[src/rtl/adder_pkg.sv]
// Shared constants and FSM state encoding for the wide add/subtract sequencer.
package adder_pkg;

   localparam int unsigned DEF_SLICE_W = 16;
   localparam int unsigned DEF_WORDS   = 4;

   typedef enum logic [1:0] {
      IDLE = 2'd0,
      RUN  = 2'd1,
      DONE = 2'd2
   } state_e;

endpackage

[src/rtl/adder_slice16.sv]
// SLICE_W-bit ripple-carry adder shared across all beats of a wide operation.
module adder_slice16
   import adder_pkg::*;
#(
   parameter int unsigned SLICE_W = DEF_SLICE_W
) (
   input  logic [SLICE_W-1:0] a,
   input  logic [SLICE_W-1:0] b,
   input  logic               c_in,
   output logic [SLICE_W-1:0] s,
   output logic               c_out
);

   logic [SLICE_W:0] c;

   assign c[0] = c_in;

   for (genvar i = 0; i < SLICE_W; i++) begin : g_bit
      full_adder u_fa (
         .a     (a[i]),
         .b     (b[i]),
         .c_in  (c[i]),
         .s     (s[i]),
         .c_out (c[i+1])
      );
   end

   assign c_out = c[SLICE_W];

endmodule

[src/rtl/full_adder.sv]
// Single-bit full-adder cell used to build the ripple slice.
module full_adder (
   input  logic a,
   input  logic b,
   input  logic c_in,
   output logic s,
   output logic c_out
);

   assign s     = a ^ b ^ c_in;
   assign c_out = (a & b) | (c_in & (a ^ b));

endmodule

[src/rtl/wide_add_sequencer.sv]
// Wide add/subtract performed LSB-slice first over WORDS beats through one
// shared ripple slice, with the carry held in a register between beats.
module wide_add_sequencer
   import adder_pkg::*;
#(
   parameter  int unsigned SLICE_W = DEF_SLICE_W,
   parameter  int unsigned WORDS   = DEF_WORDS,
   localparam int unsigned W       = SLICE_W * WORDS,
   localparam int unsigned BW      = (WORDS > 1) ? $clog2(WORDS) : 1
) (
   input  logic         clk,
   input  logic         rst,
   input  logic         in_valid,
   output logic         in_ready,
   input  logic [W-1:0] op_a,
   input  logic [W-1:0] op_b,
   input  logic         sub,
   output logic         out_valid,
   input  logic         out_ready,
   output logic [W-1:0] result,
   output logic         carry_out,
   output logic         overflow,
   output logic         busy
);

   state_e                       state_q;
   logic [BW-1:0]                beat_q;
   logic                         carry_q;
   logic [WORDS-1:0][SLICE_W-1:0] a_q;
   logic [WORDS-1:0][SLICE_W-1:0] b_q;
   logic [WORDS-1:0][SLICE_W-1:0] res_q;
   logic                         carry_out_q;
   logic                         overflow_q;
   logic                         out_valid_q;

   logic [SLICE_W-1:0]           slice_sum_d;
   logic                         slice_cout_d;
   logic                         last_beat;
   logic                         a_msb;
   logic                         b_msb;

   adder_slice16 #(
      .SLICE_W (SLICE_W)
   ) u_slice (
      .a     (a_q[beat_q]),
      .b     (b_q[beat_q]),
      .c_in  (carry_q),
      .s     (slice_sum_d),
      .c_out (slice_cout_d)
   );

   assign last_beat = (beat_q == BW'(WORDS - 1));
   assign a_msb     = a_q[WORDS-1][SLICE_W-1];
   assign b_msb     = b_q[WORDS-1][SLICE_W-1];

   // Subtraction is a + ~b + 1: the inverted operand is stored and the +1
   // enters as the initial carry.
   always_ff @(posedge clk or posedge rst) begin
      if (rst) begin
         state_q     <= IDLE;
         beat_q      <= '0;
         carry_q     <= 1'b0;
         a_q         <= '0;
         b_q         <= '0;
         res_q       <= '0;
         carry_out_q <= 1'b0;
         overflow_q  <= 1'b0;
         out_valid_q <= 1'b0;
      end else begin
         case (state_q)
            IDLE: begin
               if (in_valid) begin
                  a_q     <= op_a;
                  b_q     <= sub ? ~op_b : op_b;
                  carry_q <= sub;
                  beat_q  <= '0;
                  state_q <= RUN;
               end
            end
            RUN: begin
               res_q[beat_q] <= slice_sum_d;
               carry_q       <= slice_cout_d;
               if (last_beat) begin
                  carry_out_q <= slice_cout_d;
                  overflow_q  <= (a_msb == b_msb) && (slice_sum_d[SLICE_W-1] != a_msb);
                  out_valid_q <= 1'b1;
                  beat_q      <= '0;
                  state_q     <= DONE;
               end else begin
                  beat_q <= beat_q + 1'b1;
               end
            end
            DONE: begin
               if (out_ready) begin
                  out_valid_q <= 1'b0;
                  state_q     <= IDLE;
               end
            end
            default: state_q <= IDLE;
         endcase
      end
   end

   assign in_ready  = (state_q == IDLE);
   assign busy      = (state_q != IDLE);
   assign out_valid = out_valid_q;
   assign result    = res_q;
   assign carry_out = carry_out_q;
   assign overflow  = overflow_q;

endmodule

[config.mk]
export PLATFORM = asap7
export DESIGN_NAME = wide_add_sequencer
export DESIGN_NICKNAME = d
export VERILOG_FILES = /design/src/rtl/adder_pkg.sv /design/src/rtl/adder_slice16.sv /design/src/rtl/full_adder.sv /design/src/rtl/wide_add_sequencer.sv
export SDC_FILE = /design/constraint.sdc
export NUM_CORES = 1
export LEC_CHECK = 0
export BUFFER_PORTS_ARGS = -buffer_cell BUFx2_ASAP7_75t_R
export CORE_MARGIN = 3
export CORE_UTILIZATION = 45
export CORNER = BC
export CTS_CLUSTER_SIZE = 16
export DETAILED_ROUTE_END_ITERATION = 12
export MAX_ROUTING_LAYER = M5
export PLACE_DENSITY = 0.67
export SLEW_MARGIN = 20
export SYNTH_ARGS = -nofsm -noshare
export SYNTH_HDL_FRONTEND = slang
export SYNTH_SLANG_ARGS = --single-unit
[constraint.sdc]
# times in ps, capacitances in fF
create_clock -name clk -period 1880 [get_ports clk]
set_input_delay 94 -clock clk [delete_from_list [all_inputs] [get_ports clk]]
set_output_delay 94 -clock clk [all_outputs]
set_load 0.5 [all_outputs]
## Yosys cells after proc, flatten, opt, wreduce, memory -nomap -nowiden

Index checks and enable logic that the tools add are counted.

- Eq/ne operators: 8
- Order comparisons: 2
- Multiplexer cells: 20
- Reduce and logical (&&, ||, !) cells: 11
- Bitwise logic cells: 81
- Add/subtract/negate cells: 1

Operator list:

| cell | count |
|---|---|
| 16-bit binary-select mux with 2-bit select | 2 |
| 64-bit bitwise mux | 1 |
| 64-bit 2-to-1 mux | 1 |
| 64-bit NOT | 1 |
| 16-bit 2-to-1 mux | 3 |
| 1-bit AND | 32 |
| 16-bit demux with 2-bit select | 1 |
| 1-bit bitwise XOR | 32 |
| 1-bit bitwise OR | 16 |
| 2-bit 2-to-1 mux | 5 |
| 2-bit != test (second input constant) | 3 |
| 2-bit one-hot mux with 3 select lines | 1 |
| 2-bit AND reduction | 3 |
| 3-bit AND reduction | 2 |
| 2-bit nonzero test | 3 |
| 2-bit equality test (second input constant) | 2 |
| 1-bit one-hot mux with 2 select lines | 2 |
| 2-bit one-hot mux with 2 select lines | 1 |
| 2-bit by 3-bit < comparator with 1-bit output (second input constant) | 1 |
| 1-bit 2-to-1 mux | 3 |
| 2-bit by 1-bit adder with 2-bit output (second input constant) | 1 |
| 2-bit by 1-bit equality test with 1-bit output (second input constant) | 1 |
| 2-bit by 1-bit >= comparator with 1-bit output (second input constant) | 1 |
| 1-bit logical AND | 2 |
| 3 further kinds | 3 |

- Word-level logic and storage cells: 141
- Input port bits: 133
- Output and inout port bits: 69
- Register bits after elaboration: 200

## Logic depth before layout (Yosys ltp)

Gate-level depths: netlist (run 1).

- Depth in word-level cells: 36
- Mapped depth: 41
- Depth with buffers taken out: 38

## Cells and area by module

Synthesis (run 1) repeated with hierarchy kept, for this count alone.

- Cell total of the unflattened synthesis: 1,064
- Area total of the unflattened synthesis: 157.639 µm²

Modules (own cells, without submodules):

| module | area an instance (µm²) | cells an instance | times used | sequential area each (µm²) |
|---|---|---|---|---|
| wide_add_sequencer | 152.040 | 1,016 | 1 | 75.816 |
| full_adder | 0.350 | 3 | 16 | 0.000 |

## Worst setup path before layout (run 1)

Ideal clock, no wire load.

- Path type: reg-to-reg
- Start: register beat_q[0]
- End: register overflow_q (netlist: overflow)
- Stages on the path, launching flop included: 42
- Path slack: 1,180.0 ps
- Clock period less this slack: 700.0 ps
- Required time: 1,865.3 ps
- Setup time: 14.7 ps
- Arrival time: 685.3 ps
- Path buffers: 3
- Path through: DFFASRHQNx1 > BUFx2 > INVx1 > BUFx2 > OAI21x1 > AO21x1 > FAx1 > INVx1 > FAx1 > INVx1 > FAx1 > INVx1 > FAx1 > INVx1 > FAx1 > INVx1 > FAx1 > INVx1 > [... 6 more ...] > FAx1 > INVx1 > FAx1 > INVx1 > FAx1 > INVx1 > FAx1 > INVx1 > FAx1 > INVx1 > FAx1 > INVx1 > FAx1 > BUFx2 > INVx1 > AND3x1 > OR3x1 > OA21x2

- Longest elaborated chain between the ends: 36
- Elaborated cells between the ends (all ways): 70
- Classes of those cells: eq/ne: 2; mux: 4; bitwise: 62; reduce/logical: 2

RTL lines:

| what | line | source |
|---|---|---|
| start, declared | wide_add_sequencer.sv:27 | `logic [BW-1:0] beat_q;` |
| start signal, assigned | wide_add_sequencer.sv:90 | `beat_q <= beat_q + 1'b1;` |
| 16-bit binary-select mux with 2-bit select, on equally long branches | wide_add_sequencer.sv:45, wide_add_sequencer.sv:46 |  |
| 16-bit 2-to-1 mux, on equally long branches | wide_add_sequencer.sv:45, wide_add_sequencer.sv:46 |  |
| 1-bit bitwise XOR | full_adder.sv:11 | `assign c_out = (a & b) \| (c_in & (a ^ b));` |
| 1-bit AND | full_adder.sv:11 |  |
| 1-bit bitwise OR | full_adder.sv:11 |  |
| 1-bit AND | full_adder.sv:11 |  |
| 1-bit bitwise OR | full_adder.sv:11 |  |
| 1-bit AND | full_adder.sv:11 |  |
| [... 20 more ...] | n/a |  |
| 1-bit bitwise OR | full_adder.sv:11 |  |
| 1-bit AND | full_adder.sv:11 |  |
| 1-bit bitwise OR | full_adder.sv:11 |  |
| 1-bit AND | full_adder.sv:11 |  |
| 1-bit bitwise OR | full_adder.sv:11 |  |
| 1-bit bitwise XOR | full_adder.sv:10 | `assign s = a ^ b ^ c_in;` |
| 1-bit != test | wide_add_sequencer.sv:85 | `overflow_q <= (a_msb == b_msb) && (slice_sum_d[SLICE_W-1] != a_msb);` |
| 1-bit logical AND | wide_add_sequencer.sv:85 |  |
| end signal, assigned | wide_add_sequencer.sv:85 |  |
| end, declared | wide_add_sequencer.sv:33 | `logic overflow_q;` |

Parallel ways exist; a longest one is shown, timed or not. The select of a mux whose other input is x is not followed.
A chain may end at the register's enable or synchronous reset.

## Worst setup path in the final report (run 1)

- Start: register beat_q[1]
- End: register overflow_q (netlist: overflow)

Same word-level chain as after synthesis.

==> results of run 1 <==
==> synthesized netlist by cell type, drive strengths merged <==
master	count
DFFASRHQN	200
OA21	197
NAND2	195
INV	124
BUF	75
AO21	64
XOR2	64
OAI21	34
OA211	32
OR2	32
FA	16
AND3	6
OR3	4
AND4	2
OAI22	2
AND2	1
AOI21	1
NOR2	1
OR4	1
TIEHI	1
==> metal layers <==
metal	wire length, µm	up-vias	global-route usage
M1	-	3819	-
M2	1390	5862	0.160
M3	1740	622	0.138
M4	424	133	0.0366
M5	283	0	0.0353
M6	0	0	-
M7	0	-	-
==> worst max-delay path, delay by kind of cell, from the launching register on <==
family	cells	cell delay (ps)
AOI/OAI and AO/OA	3	104
adders and majority gates	16	346
buffers and inverters	17	310
DFF	1	121
and+or+nand+nor	2	32
==> registers in the layout, summed over array words and instances, names as in the netlist <==
| signal | flops |
|---|---|
| carry_q | 1 |
| out_valid | 1 |
| overflow | 1 |
| result | 64 |
| carry_out | 1 |
| a_msb | 1 |
| a_q | 63 |
| beat_q | 2 |
| b_q | 63 |
| b_msb | 1 |
| state_q | 2 |
==> area by class of cell <==
type / instances / area share
Inverter: 124 / 0.0295
Tap cell: 136 / 0.0214
Sequential cell: 200 / 0.410
Clock buffer: 20 / 0.0217
Clock inverter: 12 / 0.0122
Timing Repair Buffer: 209 / 0.0865
Tie cell: 200 / 0.0473
Multi-Input combinational cell: 652 / 0.371
==> final timing paths <==
path | start | end
min in group clk | out_valid$_DFFE_PP0P_ | out_valid$_DFFE_PP0P_
min reg2reg | out_valid$_DFFE_PP0P_ | out_valid$_DFFE_PP0P_
max reg2reg | beat_q[1]$_DFFE_PP0P_ | overflow$_DFFE_PP0P_
max in group asynchronous | rst | a_q[35]$_DFFE_PP0P_
min | rst | result[5]$_DFFE_PP0P_
max | beat_q[1]$_DFFE_PP0P_ | overflow$_DFFE_PP0P_
==> metrics by stage <==
stage          hold slack, ps  instances  cell area [µm²]  setup slack, ps
6_report                 36.1       1553              185              934
5_1_grt                  36.8       1553              185              895
4_1_cts                  38.1       1551              184              941
3_5_place_dp             38.8       1519              178              946
3_3_place_gp             38.7       1519              178              954
2_1_floorplan            37.0       1251              165             1180
==> cells by family after synthesis <==
kind of cell / after synthesis / share of synthesized area
AOI/OAI and AO/OA: 330 / 0.217
and+or+nand+nor: 242 / 0.137
DFF: 200 / 0.486
buffers and inverters: 199 / 0.0742
xor gates and xnor gates: 64 / 0.0657
adders and majority gates: 16 / 0.0209
other: 1 / 0.000280
==> impl_metrics.tcl, run 1 <==
set metrics [dict create \
    grt_remaining_overflow 0 \
    seq_area_frac_synth 0.486 \
    grt_pass1_wl_um 5680 \
    viasPerCell 6.72 \
    slowest_delay_ps 121 \
    synthToLayoutAreaGrowth_pct 18.4 \
    fin_skew_ps 6.65 \
    critPathMaxFanout 39 \
    cts_max_path_buffers 2 \
    final_core_util 0.542 \
    yosysTopAreaCell "DFFASRHQNx1" \
    cts.sinks 200 \
    syn_avg_cell_area_um2 0.148 \
    cts_resized 0 \
    max-cap-violations 0 \
    ys_ff_latch 200 \
    ioPinCount 202 \
    antenna_cells_inserted 0 \
    drv_slew 0 \
    outcome "complete, no violations" \
    cts_setup_buffers 0 \
    die_w_um 24.6 \
    finalSetupViolCount 0 \
    start_kind "register" \
    worstSetupEndpointType "register" \
    die_h_um 24.6 \
    drt_first_pass_iters 4 \
    drt-initial-drc-count 254 \
    grt_max_degree 137 \
    arrival_ps 996 \
    portBuffers 201 \
    reg2regPathDepth 38 \
    wl_um 3840 \
    htree_levels 4 \
    yosysWarnings 1 \
    cts_hold_buf 0 \
    coreArea_um2 341 \
    crit_type "register to register" \
    slew_headroom 0.162 \
    ant_nets 0 \
    start_util 0.458 \
    grt.total_usage 0.0977 \
    synth_top_area_frac 0.486 \
    final_nets 1553 \
    max_slew.worst_pin.slew_ps 268 \
    cts_root_buf "BUFx4" \
    post-route-period-util 0.503 \
    avgRoutedWirePerCell_um 2.47 \
    synth_area_um2 156 \
    multiInputGateArea_um2 68.7 \
    die_area_um2 607 \
    clkTransAtPathRegs_ps 17 \
    clk_latency_ps 67 \
    rows 68 \
    remaining_drc_errors 0 \
    cp.required_ps 1930 \
    vias 10436 \
    netlist_top_cells_area "DFFASRHQNx1, OA21x2, NAND2x1, XOR2x2, AO21x1" \
    nFillCells 1861 \
    cp_common_cell "INVx1" \
    dp_hpwl_um 2930 \
    rsz0062_at_grt "false" \
    crit_slowest_cell "DFFASRHQNx1" \
    place.gp.congestion 0.629 \
    netlist_instances 1052 \
    grt_pass1_vias 9268 \
    numCtsBuffers 17 \
    synth_cell_types 23 \
    fin_crit_ps 946 \
    max_freq_mhz 1060 \
    setup_tns_ps 0 \
    hold_path_class "input port to async pin" \
    layout_commonest_cell "BUFx2" \
    drive_gt1_frac 0.403 \
    seqCellArea_um2 75.8 \
    final-hold-violation-count 0 \
    reg2reg_slack_ps 934 \
    final_cell_mix "BUFx2, DFFASRHQNx1, TIEHIx1" \
    cts_tree "built" \
]
Power of run 1 is not shown: default switching activity piles up to over one toggle a cycle in this logic, so the estimate is an artifact.
==> run 2, diff against run 1 <==
==> constraint.sdc (replaced) <==
# times in ps, capacitances in fF
create_clock -name clk -period 880 [get_ports clk]
set_input_delay 44 -clock clk [delete_from_list [all_inputs] [get_ports clk]]
set_output_delay 44 -clock clk [all_outputs]
set_load 0.5 [all_outputs]
==> impl_metrics.tcl, run 2 (synthesis gave the netlist of run 1 again) <==
set metrics [dict create \
    drt-m2-wl_um 1470 \
    critPathMaxFanout 21 \
    die_area_um2 607 \
    ioPinCount 202 \
    worstSetupEndpointType "register" \
    min_delay_worst_endpoint "a_q[37]$_DFFE_PP0P_" \
    rsz0062_at_grt "false" \
    reg2reg_slack_ps 146 \
    reg2reg_from "beat_q[0]$_DFFE_PP0P_" \
    outcome "complete, no violations" \
    die_w_um 24.6 \
    final_nets 1635 \
    dr_wl_m3_um 1850 \
    place.gp.congestion 0.619 \
    dp_hpwl_um 3010 \
    max-cap-violations 0 \
    post-route-period-util 0.834 \
    crit_type "register to register" \
    min_path_cells 3 \
    grt_pass1_vias 9660 \
    reg2regPathDepth 40 \
    drt_first_pass_iters 4 \
    largest_register_ffs 64 \
    hold_path_class "input port to register" \
    htree_levels 4 \
    finalSetupViolCount 0 \
    max_slew.worst_pin.slew_ps 233 \
    pwr_density_cell_nw_per_um2 12800 \
    cts_resized 0 \
    min_from "op_a[37]" \
    grt.total_usage 0.0993 \
    cp.required_ps 931 \
    portBuffers 201 \
    max_freq_mhz 1360 \
    drive_gt1_frac 0.436 \
    clkTransAtPathRegs_ps 15 \
    clk_latency_ps 68 \
    setup_tns_ps 0 \
    fin_skew_ps 6.58 \
    cp_top_family "adder cells" \
    cts_max_path_buffers 2 \
    r2r-end "overflow$_DFFE_PP0P_" \
    avgRoutedWirePerCell_um 2.39 \
    coreArea_um2 341 \
    total_power_w 0.00245 \
    cts.sinks 200 \
    viasPerCell 6.48 \
    antenna_cells_inserted 0 \
    remaining_drc_errors 0 \
    slew_headroom 0.272 \
    ir_drop_uv 4890 \
    fin_area_um2 192 \
    place_inst 1526 \
    path_buf_inv 18 \
    arrival_ps 785 \
    synthToLayoutAreaGrowth_pct 22.7 \
    start_kind "register" \
    final-hold-violation-count 0 \
    nFillCells 1860 \
    die_h_um 24.6 \
    drt-initial-drc-count 198 \
    rows 68 \
    drv_slew 0 \
    routed.top_layer "M5" \
    leakage_nw 99.0 \
    slowest_delay_ps 81 \
    route.m4.wl_um 392 \
    final_cell_mix "BUFx2, DFFASRHQNx1, TIEHIx1" \
    placed_cell_area_um2 179 \
    vias 10601 \
    grt_remaining_overflow 0 \
    crit_slowest_cell "DFFASRHQNx1" \
    final_cells 1635 \
    cts_tree "built" \
    fin_crit_ps 734 \
    grt_max_degree 120 \
    ant_nets 0 \
    cts_root_buf "BUFx4" \
    numCtsBuffers 17 \
    grt_pass1_wl_um 5770 \
    start_util 0.458 \
    wl_um 3900 \
    layout_commonest_cell "BUFx2" \
]
[run 2: changes by cell type in the layout (fill, tap and decap cells not counted)]
cell | before | now
CKINVDCx8 | 0 | 1
INVx5 | 3 | 4
BUFx6f | 3 | 2
BUFx2 | 201 | 275
BUFx12 | 2 | 1
BUFx3 | 3 | 11
CKINVDCx5p33 | 4 | 2
CKINVDCx6p67 | 1 | 4
BUFx16f | 2 | 3
INVx3 | 3 | 1
[run 2: how the worst max path moves through the flow]
stage / startpoint / end / slack (ps) / depth (start not counted)
2_1_floorplan: beat_q[0]$_DFFE_PP0P_ / overflow$_DFFE_PP0P_ / 180 / 41
3_3_place_gp: beat_q[0]$_DFFE_PP0P_ / overflow$_DFFE_PP0P_ / 158 / 40
3_5_place_dp: beat_q[0]$_DFFE_PP0P_ / overflow$_DFFE_PP0P_ / 149 / 40
4_1_cts: beat_q[0]$_DFFE_PP0P_ / overflow$_DFFE_PP0P_ / 143 / 40
5_1_grt: beat_q[0]$_DFFE_PP0P_ / overflow$_DFFE_PP0P_ / 109 / 40
6_report: beat_q[0]$_DFFE_PP0P_ / overflow$_DFFE_PP0P_ / 146 / 40
[run 2: area by class of cell]
cell class	instances	area (µm²)	area share
clock buffers	19	3.78	0.0197
clock inverters	13	2.95	0.0154
inverters	124	5.45	0.0284
multi-input cells	652	68.7	0.358
flip-flops and latches	200	75.8	0.396
well taps	136	3.97	0.0207
tie cells	200	8.75	0.0456
repair buffers	291	22.3	0.116
[run 2: through the flow]
stage	util	setup WS, ps	hold WS, ps
after floorplan	-	180	37.0
after global placement	0.524	158	38.8
after detailed placement	0.524	149	39.8
after CTS	0.558	143	0.631
after global routing	0.562	109	0.211
final	0.562	146	3.80
[run 2: power breakdown]
part | leakage [nW] | switching, W | total (W) | internal [W]
clock network | 4.83 | 0.000147 | 0.000281 | 0.000134
logic | 69.6 | 0.000766 | 0.00144 | 0.000672
registers | 24.6 | 0.000107 | 0.000728 | 0.000620
[run 2: repair_timing]
action,in CTS,in global routing
hold buffers,69,5
endpoints found under the hold margin,90,5
setup buffers,0,0
[run 2: routing by layer]
layer  track usage  vias to the layer above
M7               -                        -
M6               -                        0
M5          0.0266                        0
M4          0.0295                      119
M3           0.150                      634
M2           0.167                     5864
M1               -                     3984
[run 2: worst register-to-register path: cells and delay by family (launching register included)]
| family | cells | stage delay (ps) |
|---|---|---|
| adders and majority gates | 16 | 291 |
| buffers and inverters | 18 | 251 |
| DFF | 1 | 81 |
| and+or+nand+nor | 3 | 54 |
| AOI/OAI and AO/OA | 3 | 43 |
Note: power is estimated with default switching activity, not from simulation.
==> run 3, diff against run 2 <==
==> constraint.sdc (replaced) <==
# times in ps, capacitances in fF
create_clock -name clk -period 680 [get_ports clk]
set_input_delay 34 -clock clk [delete_from_list [all_inputs] [get_ports clk]]
set_output_delay 34 -clock clk [all_outputs]
set_load 0.5 [all_outputs]
==> impl_metrics.tcl, run 3 (synthesis gave the netlist of run 1 again) <==
set metrics [dict create \
    arrival_ps 728 \
    rsz0062_at_grt "true" \
    max_freq_mhz 1470 \
    fin_skew_ps 5.11 \
    violations "hold timing" \
    htree_levels 4 \
    max_slew.worst_pin.slew_ps 243 \
    synthToLayoutAreaGrowth_pct 27.7 \
    cp.required_ps 730 \
    drt-initial-drc-count 273 \
    dp_hpwl_um 2950 \
    total_power_w 0.00327 \
    final_cell_mix "BUFx2, DFFASRHQNx1, TIEHIx1" \
    largest_register_ffs 64 \
    grt.total_usage 0.100 \
    avgRoutedWirePerCell_um 2.22 \
    clk_latency_ps 66 \
    nFillCells 1786 \
    worstSetupEndpointType "register" \
    pwr_density_cell_nw_per_um2 16400 \
    cts_max_path_buffers 2 \
    grt_remaining_overflow 0 \
    rows 68 \
    vias 11301 \
    hold_path_class "input port to async pin" \
    fin_crit_ps 679 \
    cts.sinks 200 \
    start_util 0.458 \
    crit_slowest_cell "DFFASRHQNx1" \
    coreArea_um2 341 \
    wl_um 3920 \
    final_nets 1765 \
    fin_hold_ws_ps -1.44 \
    fin_ws_ps 1.44 \
    cts_root_buf "BUFx4" \
    slowest_delay_ps 47 \
    drv_slew 0 \
    final-hold-violation-count 2 \
    antenna_cells_inserted 0 \
    fin_area_um2 199 \
    die_area_um2 607 \
    post-route-period-util 0.998 \
    finalSetupViolCount 0 \
    clkTransAtPathRegs_ps 17 \
    leakage_nw 103 \
    ioPinCount 202 \
    grt_pass1_vias 10244 \
    viasPerCell 6.40 \
    die_w_um 24.6 \
    drive_gt1_frac 0.482 \
    die_h_um 24.6 \
    dp_slack_ps -2.78 \
    start_kind "register" \
    numCtsBuffers 17 \
    critPathMaxFanout 7 \
    crit_type "register to register" \
    grt_pass1_wl_um 5940 \
    ir_drop_uv 5710 \
    slew_headroom 0.240 \
    cts_tree "built" \
    max-cap-violations 0 \
    ant_nets 0 \
    portBuffers 201 \
    place.gp.congestion 0.609 \
    seqCellArea_um2 75.8 \
    remaining_drc_errors 0 \
    layout_commonest_cell "BUFx2" \
    placed_cell_area_um2 180 \
    grt_max_degree 130 \
    multiInputGateArea_um2 68.7 \
    drt_first_pass_iters 3 \
    cp_common_cell "FAx1" \
    outcome "complete, but fails checks" \
]
run 3: changes by cell type in the layout (fill, tap and decap cells not counted), moves of 2 or more:
cell	delta
BUFx3	+8
BUFx16f	-3
CKINVDCx6p67	-3
BUFx6f	+3
INVx1	-2
INVx2	+2
INVx5	+4
BUFx2	+122
run 3: worst max-delay path: cells and delay by family, from the launching register on:
family                     cells  cell delay [ps]
AOI/OAI and AO/OA              3               61
buffers and inverters         18              233
DFF                            1               47
adders and majority gates     16              283
and+or+nand+nor                3               35
run 3: path summary, 6_finish.rpt:
| path | start | to | slack, ps | cells past startpoint |
|---|---|---|---|---|
| setup / recovery | beat_q[0]$_DFFE_PP0P_ | overflow$_DFFE_PP0P_ | 1 | 40 |
| hold / removal | rst | a_q[28]$_DFFE_PP0P_ | -1 | 3 |
| setup reg to reg | beat_q[0]$_DFFE_PP0P_ | overflow$_DFFE_PP0P_ | 1 | 40 |
| hold reg to reg | out_valid$_DFFE_PP0P_ | out_valid$_DFFE_PP0P_ | 40 | 1 |
| max in group asynchronous | rst | a_q[47]$_DFFE_PP0P_ | 497 | 4 |
| min in group clk | op_a[40] | a_q[40]$_DFFE_PP0P_ | 4 | 4 |
run 3: area by class of cell:
cell class	count	share of cell area
multi-input combinational	652	0.344
clock inverter	13	0.00877
tap	136	0.0199
timing repair buffer	421	0.157
inverter	124	0.0275
clock buffer	19	0.0181
tie	200	0.0439
sequential	200	0.380
run 3: power breakdown:
part	total, W	internal (W)	switching [W]
combinational	0.00199	0.000965	0.00102
clock	0.000346	0.000162	0.000184
sequential	0.000938	0.000804	0.000134
total	0.00327	0.00193	0.00134
run 3: through the flow:
step | setup TNS, ps | std cells | utilization | hold slack [ps]
6_report | 0 | 1765 | 0.585 | -1.44
2_1_floorplan | 0 | 1251 | - | 37.0
3_5_place_dp | -2.78 | 1535 | 0.526 | 39.2
4_1_cts | -3.57 | 1759 | 0.583 | 0.0595
3_3_place_gp | 0 | 1535 | 0.526 | 39.0
5_1_grt | -99.2 | 1765 | 0.585 | 0.162
run 3: repair_timing:
action / in CTS / in global routing
endpoints found under the setup margin: 1 / 5
hold endpoints to repair: 125 / 11
hold buffers: 189 / 6
pin swaps: 1 / 1
gates cloned: 0 / 0
gates resized for setup: 1 / 1
setup buffers: 3 / 0
run 3: layer usage:
layer	global-route usage	vias up	wire length [µm]
M2	0.172	6324	1480
M4	0.0298	108	413
M7	-	-	0
M1	-	4243	-
M5	0.0239	0	181
M3	0.151	626	1840
M6	-	0	0
